===== src/rtl/serial_rx_if.sv =====
// Serial receiver bus: serial-side inputs plus the parallel word outputs.
interface serial_rx_if #(
    parameter int unsigned WIDTH = 32
);
    logic             sclk;
    logic             data_enable;
    logic             sdi;
    logic [WIDTH-1:0] data_out;
    logic             data_valid;
    logic             frame_err;
    logic             busy;

    modport master (
        output sclk, data_enable, sdi,
        input  data_out, data_valid, frame_err, busy
    );

    modport slave (
        input  sclk, data_enable, sdi,
        output data_out, data_valid, frame_err, busy
    );
endinterface


===== src/rtl/serial_rx.sv =====
// MSB-first serial receiver: synchronizes sclk/data_enable/sdi into clk and rebuilds words.
// Optional feature: define SERIAL_RX_FRAME_CHECK_EN to complete at frame close and flag bad lengths.
module serial_rx #(
    parameter int unsigned WIDTH       = 32,
    parameter int unsigned SYNC_STAGES = 2
) (
    input  logic        clk,
    input  logic        rst,
    serial_rx_if.slave  bus
);
    localparam int unsigned CNT_W = $clog2(WIDTH + 2);

    typedef enum logic {IDLE, RECV} state_t;

    logic [SYNC_STAGES-1:0] sclk_sq, en_sq, sdi_sq;
    logic                   sclk_hist, en_hist;
    logic [SYNC_STAGES:0]   warm;
    logic                   edges_ok, sclk_sync, en_sync, sdi_sync;
    logic                   sclk_re, en_re, en_fe;

    state_t                 state, state_d;
    logic [WIDTH-1:0]       shift_reg, shift_d;
    logic [CNT_W-1:0]       cnt, cnt_d;
    logic [WIDTH-1:0]       data_out_q, data_out_d;
    logic                   data_valid_q, data_valid_d;
    logic                   busy_q, busy_d;
`ifdef SERIAL_RX_FRAME_CHECK_EN
    logic                   frame_err_q, frame_err_d;
`endif

    // Synchronizers, one-flop history, and a warm-up window so a level already
    // high at reset release is never mistaken for an edge.
    always_ff @(posedge clk or posedge rst) begin
        if (rst) begin
            sclk_sq   <= '0;
            en_sq     <= '0;
            sdi_sq    <= '0;
            sclk_hist <= 1'b0;
            en_hist   <= 1'b0;
            warm      <= '0;
        end else begin
            sclk_sq   <= {sclk_sq[SYNC_STAGES-2:0], bus.sclk};
            en_sq     <= {en_sq[SYNC_STAGES-2:0], bus.data_enable};
            sdi_sq    <= {sdi_sq[SYNC_STAGES-2:0], bus.sdi};
            sclk_hist <= sclk_sq[SYNC_STAGES-1];
            en_hist   <= en_sq[SYNC_STAGES-1];
            warm      <= {warm[SYNC_STAGES-1:0], 1'b1};
        end
    end

    assign edges_ok  = warm[SYNC_STAGES];
    assign sclk_sync = sclk_sq[SYNC_STAGES-1];
    assign en_sync   = en_sq[SYNC_STAGES-1];
    assign sdi_sync  = sdi_sq[SYNC_STAGES-1];
    assign sclk_re   = edges_ok &  sclk_sync & ~sclk_hist;
    assign en_re     = edges_ok &  en_sync   & ~en_hist;
    assign en_fe     = edges_ok & ~en_sync   &  en_hist;

    // State and datapath registers
    always_ff @(posedge clk or posedge rst) begin
        if (rst) begin
            state        <= IDLE;
            shift_reg    <= '0;
            cnt          <= '0;
            data_out_q   <= '0;
            data_valid_q <= 1'b0;
            busy_q       <= 1'b0;
`ifdef SERIAL_RX_FRAME_CHECK_EN
            frame_err_q  <= 1'b0;
`endif
        end else begin
            state        <= state_d;
            shift_reg    <= shift_d;
            cnt          <= cnt_d;
            data_out_q   <= data_out_d;
            data_valid_q <= data_valid_d;
            busy_q       <= busy_d;
`ifdef SERIAL_RX_FRAME_CHECK_EN
            frame_err_q  <= frame_err_d;
`endif
        end
    end

    // Next state; frame close takes priority over a coincident sclk edge
    always_comb begin
        state_d      = state;
        shift_d      = shift_reg;
        cnt_d        = cnt;
        data_out_d   = data_out_q;
        data_valid_d = 1'b0;
`ifdef SERIAL_RX_FRAME_CHECK_EN
        frame_err_d  = 1'b0;
`endif
        case (state)
            IDLE: begin
                if (en_re) begin
                    shift_d = '0;
                    cnt_d   = '0;
                    state_d = RECV;
                end
            end
            RECV: begin
                if (en_fe) begin
                    state_d = IDLE;
`ifdef SERIAL_RX_FRAME_CHECK_EN
                    if (cnt == CNT_W'(WIDTH)) begin
                        data_out_d   = shift_reg;
                        data_valid_d = 1'b1;
                    end else begin
                        frame_err_d  = 1'b1;
                    end
`endif
                end else if (sclk_re) begin
`ifdef SERIAL_RX_FRAME_CHECK_EN
                    shift_d = {shift_reg[WIDTH-2:0], sdi_sync};
                    if (cnt < CNT_W'(WIDTH + 1))
                        cnt_d = cnt + CNT_W'(1);
`else
                    // Bits beyond a full word are dropped until the frame closes
                    if (cnt < CNT_W'(WIDTH)) begin
                        shift_d = {shift_reg[WIDTH-2:0], sdi_sync};
                        cnt_d   = cnt + CNT_W'(1);
                        if (cnt == CNT_W'(WIDTH - 1)) begin
                            data_out_d   = shift_d;
                            data_valid_d = 1'b1;
                        end
                    end
`endif
                end
            end
            default: state_d = IDLE;
        endcase
        busy_d = (state_d == RECV);
    end

    assign bus.data_out   = data_out_q;
    assign bus.data_valid = data_valid_q;
    assign bus.busy       = busy_q;
`ifdef SERIAL_RX_FRAME_CHECK_EN
    assign bus.frame_err  = frame_err_q;
`else
    assign bus.frame_err  = 1'b0;
`endif

endmodule


===== src/flat_wrapper.sv =====
// flat-port wrapper written by rule: the top's interface ports become plain ports
module serial_rx_flat 
#(
    parameter int unsigned WIDTH       = 32,
    parameter int unsigned SYNC_STAGES = 2
)
  (clk, rst, bus_sclk, bus_data_enable, bus_sdi, bus_data_out, bus_data_valid, bus_frame_err, bus_busy);
  serial_rx_if #(.WIDTH(WIDTH)) bus_i ();
  input  logic clk;
  input  logic rst;
  input wire logic [$bits(bus_i.sclk)-1:0] bus_sclk;
  input wire logic [$bits(bus_i.data_enable)-1:0] bus_data_enable;
  input wire logic [$bits(bus_i.sdi)-1:0] bus_sdi;
  output wire logic [$bits(bus_i.data_out)-1:0] bus_data_out;
  output wire logic [$bits(bus_i.data_valid)-1:0] bus_data_valid;
  output wire logic [$bits(bus_i.frame_err)-1:0] bus_frame_err;
  output wire logic [$bits(bus_i.busy)-1:0] bus_busy;
  assign bus_i.sclk = bus_sclk;
  assign bus_i.data_enable = bus_data_enable;
  assign bus_i.sdi = bus_sdi;
  assign bus_data_out = bus_i.data_out;
  assign bus_data_valid = bus_i.data_valid;
  assign bus_frame_err = bus_i.frame_err;
  assign bus_busy = bus_i.busy;
  serial_rx #(.WIDTH(WIDTH), .SYNC_STAGES(SYNC_STAGES)) u_core (.clk(clk), .rst(rst), .bus(bus_i));
endmodule

===== config.mk =====
export PLATFORM = ihp-sg13g2
export DESIGN_NAME = serial_rx_flat
export DESIGN_NICKNAME = d
export VERILOG_FILES = /design/src/rtl/serial_rx_if.sv /design/src/rtl/serial_rx.sv /design/src/flat_wrapper.sv
export SDC_FILE = /design/constraint.sdc
export NUM_CORES = 1
export LEC_CHECK = 0
export BUFFER_PORTS_ARGS = -buffer_cell sg13g2_buf_2
export CORE_MARGIN = 24
export CORE_UTILIZATION = 55
export CTS_CLUSTER_SIZE = 7
export DETAILED_ROUTE_END_ITERATION = 8
export GPL_ROUTABILITY_DRIVEN = 0
export GPL_TIMING_DRIVEN = 0
export PLACE_DENSITY_LB_ADDON = 0.25
export SYNTH_ARGS = -nofsm -noshare
export SYNTH_HDL_FRONTEND = slang
export SYNTH_SLANG_ARGS = --single-unit
export TNS_END_PERCENT = 1

===== constraint.sdc =====
create_clock -name clk -period 3.1 [get_ports clk]
set_input_delay 0.155 -clock clk [delete_from_list [all_inputs] [get_ports clk]]
set_output_delay 0.155 -clock clk [all_outputs]
set_load 0.1 [all_outputs]

* Word-level counts from Yosys, hierarchy flattened
Index checks and enable logic that the tools add are counted.
W data, S select, Z words.
** Cells by class
- Add/subtract/negate cells :: 1
- $lt $le $gt $ge :: 1
- Reduce and logical (&&, ||, !) cells :: 2
- Bitwise gates (word level) :: 11
- Multiplexer cells :: 18
- Equality and inequality tests :: 5
** Operators with widths (count)
- $mux W31 :: 4
- $pmux W31 S2 :: 1
- $mux W6 :: 4
- $pmux W6 S2 :: 1
- $mux W1 :: 7
- $add A6 B1 Y6 const B :: 1
- $and A1 B1 Y1 :: 6
- $eq A6 B5 Y1 const B :: 1
- $lt A6 B6 Y1 const B :: 1
- $not A1 Y1 :: 5
- $reduce_and A5 Y1 :: 1
- $ne A2 B1 Y1 const B :: 2
- $ne A2 B2 Y1 const B :: 2
- $reduce_and A4 Y1 :: 1
- $pmux W1 S2 :: 1
** Word-level totals
- Output and inout port bits :: 35
- Input bits :: 5
- Logic and storage cells :: 49
- Register bits :: 82

* Longest topological paths before layout
- Depth after elaboration :: 6
- Depth in mapped cells :: 7
- Depth with buffers taken out :: 5

* Worst setup path after synthesis
OpenSTA, ideal clock, no wires.
- Path type :: reg-to-reg
- From :: register u_core.state
- To :: register u_core.data_out_q[16], in the netlist u_core.bus.data_out[16]
- Library setup time :: 126 ps
- Clock period less this slack :: 1482 ps
- Data required time :: 2974 ps
- Stages on the path, launching flop included :: 8
- Path buffers :: 2
- Arrival time :: 1356 ps
- Path slack :: 1618 ps
- Cells stage by stage :: dfrbpq_1 nand2b_1 nor3_2 nand3_1 buf_1 buf_2 inv_2 mux2_1
** On the way
- Cells in the longest elaborated chain, start to end :: 1
** Ends and longest elaborated chain
- from (decl) :: RTL line serial_rx.sv:21 : state_t state, state_d;
- from (signal assigned) :: RTL line serial_rx.sv:72 : state <= state_d;
- $reduce_and A5 Y1 (no source line)
- to (signal assigned) :: RTL line serial_rx.sv:75 : data_out_q <= data_out_d;
- to (decl) :: RTL line serial_rx.sv:24 : logic [WIDTH-1:0] data_out_q, data_out_d;
No other way between the ends.
A chain may end at the register's enable or synchronous reset.

* Worst setup path in the final report
- From :: register u_core.warm[2]
- To :: register u_core.data_out_q[18], in the netlist u_core.bus.data_out[18]
** On the way
- Cells in the longest elaborated chain, start to end :: 4
- Elaborated cells between the ends (all ways) :: 6
- Classes of those cells :: bitwise: 5; reduce/logical: 1
** Ends and longest elaborated chain
- from (decl) :: RTL line serial_rx.sv:17 : logic [SYNC_STAGES:0] warm;
- from (signal assigned) :: RTL line serial_rx.sv:47 : warm <= {warm[SYNC_STAGES-1:0], 1'b1};
- $and A1 B1 Y1 (2 in series) :: RTL line serial_rx.sv:57 : assign en_fe = edges_ok & ~en_sync & en_hist;
- $not A1 Y1 (no source line)
- $reduce_and A5 Y1 (no source line) (*)
Every way passes the cells marked *; elsewhere a longest branch is shown, timed or not.

==> results by stage <==
Clock network:
- The clock latency on the worst-skew pair is between 0.3 and 0.4 ns.
- The H-tree was split into 4 levels.
- Clock-pin slew was measured on the worst setup and hold paths at 0.03 ns.
- The post-cts sizing count is 0.
- In this run the deepest clock path goes through 2 buffers.
- Post-CTS timing repair inserted 0 buffers for setup.
- In this run, post-CTS hold repair placed 3 buffers.
- The total clock buffers created by CTS is 17.
- The CTS tree is done.
- In this run the clock root is driven by a buf_4.
- CTS saw 82 sinks.

Layout:
- In the layout the commonest cells are dfrbpq_1 (82), nand2_1 (65), buf_2 (41), buf_1 (39), mux2_1 (33).
- The number of nets in the finished design is 352.
- The multi-input combinational cells in the finished layout cover a total of 1629 um^2.
- The diode insertion count for antenna repair is 0.
- The register area is ~4000 um^2.
- The number of flip-flops in the largest register is 32.
- After the flow finishes, the layout carries non-filler instances totaling about 360.
- The library cell used most frequently in the layout, excluding fill and tap cells, is dfrbpq_1.
- The layout has around 440 filler cells.
- The post-route cell area is around 7000 um^2.
- The synthesis-to-layout area growth is 18.22%.
- Of the cells placed in the final design, the portion with a size suffix greater than 1 is 16.71%.

Critical path:
- The critical path depth is 8.
- The number of buffers and inverters on the critical path is 4.
- The sort of element at the start of the critical path is a register.
- The top cell family by delay on the critical path is simple AND/OR/NAND/NOR gates.
- The maximum fanout along the worst path is 8.
- The category of the worst setup path capture point is a register.
- At the worst endpoint, the arrival time is 1.68 ns.
- The critical path class is register to register.
- The cell at the slowest stage of the critical path is dfrbpq_1.
- The delay of the slowest cell on the worst path is 0.20 ns.
- At the worst endpoint, the required time is between 3 and 4 ns.
- Among the stages of the critical path, the cell type that occurs most often is buf_1.
- The worst register-to-register path has a depth of 8.
- The critical path goes through nand3b_1 > nor3_2 > nand3_1 > buf_1 > buf_2 > buf_1 > inv_2 > mux2_1.

Drt:
- The number of routed nets with antenna violations is 0.
- For this run, the detailed router's first-pass iteration total came to 4.
- The via count is just over 2000.
- The number of design rule violations left after detail routing is 0.
- The routed design has a little under 9 mm of wire.
- In this run, the number of DRC markers left after iteration 0 of detailed routing was roughly 140.
- After detailed routing, the average wire length per cell comes to between 20 and 25 um.
- Using the TritonRoute via totals, the vias-per-cell ratio works out to 5.772.

Timing:
- The slew at the pin with the worst max-slew slack is around 0.27 ns.
- The worst path needs about 1.5 ns of the cycle, external delays included.
- Setup repair after global routing left no endpoint under its margin.
- The number of hold violations in the final report is 0.
- The final count of negative-setup-slack endpoints is 0.
- Setup total negative slack on the finished layout was measured at 0 ns.
- The number of max-fanout violations in the final report was 1.
- The final worst clock skew is 0.006034 ns.
- The number of pins with negative max-slew slack in the final report was 0.
- In the finished design, the share of the clock period the worst path needs comes to ~47%.
- The worst pin sits at a relative slew slack of 89.17%.
- For this run, the top clock speed supported by timing is between 600 and 700 MHz.

Global route:
- Entering global routing, the biggest net connects 17 pins.
- The first-pass GRT wire length is around 14 mm.
- The total overflow left after global routing is 0.
- The number of antenna violations at the first check in global routing is 0.
- The number of global-route vias before repair is 2196.
- Global routing used around 6% of the available tracks.

Synthesis:
- After synthesis the cells add up to 5804 um^2.
- Synthesis produced a netlist with a net count of ~270.
- The total of flip-flops plus latches after synthesis is 82.
- A synthesized cell averages ~22 um^2.
- The count of synthesis-stage warnings from yosys is 1.
- Of the synthesized area, sequential elements account for 69.21%.
- The count of distinct cell types in the synthesized netlist is 25.
- Synthesis produced a netlist whose cell count is 260.

Pwr:
- The standby leakage power is ~250 nW.
- IR analysis of the VDD net gives a maximum drop of approximately 2.9 mV.
- For this design the ratio of total power to cell area is between 300 and 400 nW/um^2.

Placement:
- The detailed placement HPWL is between 6 and 7 mm.
- The cell count after placement is roughly 330.
- The instance area at placement is 6345 um^2.
- Buffers placed on the I/O ports in this run total 38.

Run:
- The total of max-cap violations is 0.

Status:
- The final reports fail on fanout limit.
- The run finished, with violations left.

Floorplan:
- Pin placement for this block handled 40 I/O pins.
- The overall die area is between 20000 and 25000 um^2.
- The starting utilization of the core area is between 50% and 60%.
- The horizontal die dimension is about 150 um.
- Row generation in the floorplan step produced 26 rows.
- The placeable core region is around 10000 um^2.
- Tap insertion was completed with 0 tapcells.
- The die height is approximately 150 um.

Min path:
- In this run the worst hold path is classified as input pin to asynchronous set/reset pin.
## logic make-up after synthesis
kind of cell | share of synthesized area [%]
flip-flops | 69.21
AND/OR/NAND/NOR | 11.57
XOR/XNOR | 0.2501
buffers and inverters | 2.470
other | 0.2501
multiplexers | 10.32
AO/OA/AOI/OAI | 5.939
## worst min-delay path, cell delays in order
cell and delay [ns]:
buf_2 0.06, inv_1 0.04, buf_1 0.13
## stage by stage
| step | setup slack [ns] | util, % | power (W) | hold slack, ns |
|---|---|---|---|---|
| 2_1_floorplan | 1.316 | - | 0.001495 | 0.1836 |
| 6_report | 1.638 | 67.97 | 0.002173 | 0.1828 |
| 3_5_place_dp | 1.659 | 62.85 | 0.001509 | 0.1842 |
| 5_1_grt | 1.509 | 67.97 | 0.002235 | 0.1801 |
| 4_1_cts | 1.608 | 67.97 | 0.002188 | 0.1728 |
| 3_3_place_gp | 0.8144 | 60.91 | 0.001507 | 0.1841 |
## power breakdown
| group | internal [W] | switching [W] |
|---|---|---|
| sequential | 0.00144 | 0.00000652 |
| combinational | 0.0000142 | 0.0000348 |
| clock | 0.000402 | 0.000274 |
## routing by layer
| metal | GRT usage, % | up-vias | wire length [um] |
|---|---|---|---|
| Metal5 | 0 | - | 30 |
| Metal4 | 0.4118 | 4 | 267 |
| Metal3 | 8.954 | 39 | 3799 |
| Metal2 | 14.72 | 909 | 4706 |
| Metal1 | - | 1120 | - |
## area by class of cell
class / instances / area share (%)
inverter: 5 / 0.4231
timing repair buffer: 68 / 8.593
buffer: 15 / 1.666
clock buffer: 17 / 5.711
clock inverter: 14 / 1.111
tie: 2 / 0.2115
sequential: 82 / 58.54
multi-input combinational: 156 / 23.74
## worst paths after layout
check | slack [ns] | from | end
max | 1.64 | u_core.warm[2] | u_core.bus.data_out[18]
min | 0.18 | rst | u_core.warm[2]
min in group clk | 0.19 | u_core.sdi_sq[0] | u_core.sdi_sq[1]
min reg2reg | 0.19 | u_core.sdi_sq[0] | u_core.sdi_sq[1]
max reg2reg | 1.64 | u_core.warm[2] | u_core.bus.data_out[18]
max in group asynchronous | 2.37 | rst | u_core.sdi_sq[0]
## synthesized netlist by cell type
cell	instances	area (um^2)
nand3_1	4	36.29
a21o_1	1	12.70
inv_1	4	21.77
nor2b_1	3	27.22
dfrbpq_1	82	4017
and4_1	1	14.52
or4_1	1	14.52
tielo	1	7.258
a21oi_1	3	27.22
nor4_1	1	10.89
nor2_1	4	29.03
nand4_1	1	10.89
o21ai_1	32	290.3
tiehi	1	7.258
a221oi_1	1	14.52
xnor2_1	1	14.52
buf_1	12	87.09
and2_1	1	9.072
nand2_1	65	471.7
nand2b_1	2	18.14
nor3_2	1	16.33
buf_2	3	27.22
inv_2	1	7.258
nand3b_1	1	12.70
mux2_1	33	598.8
(Power assumes the default switching activity.)
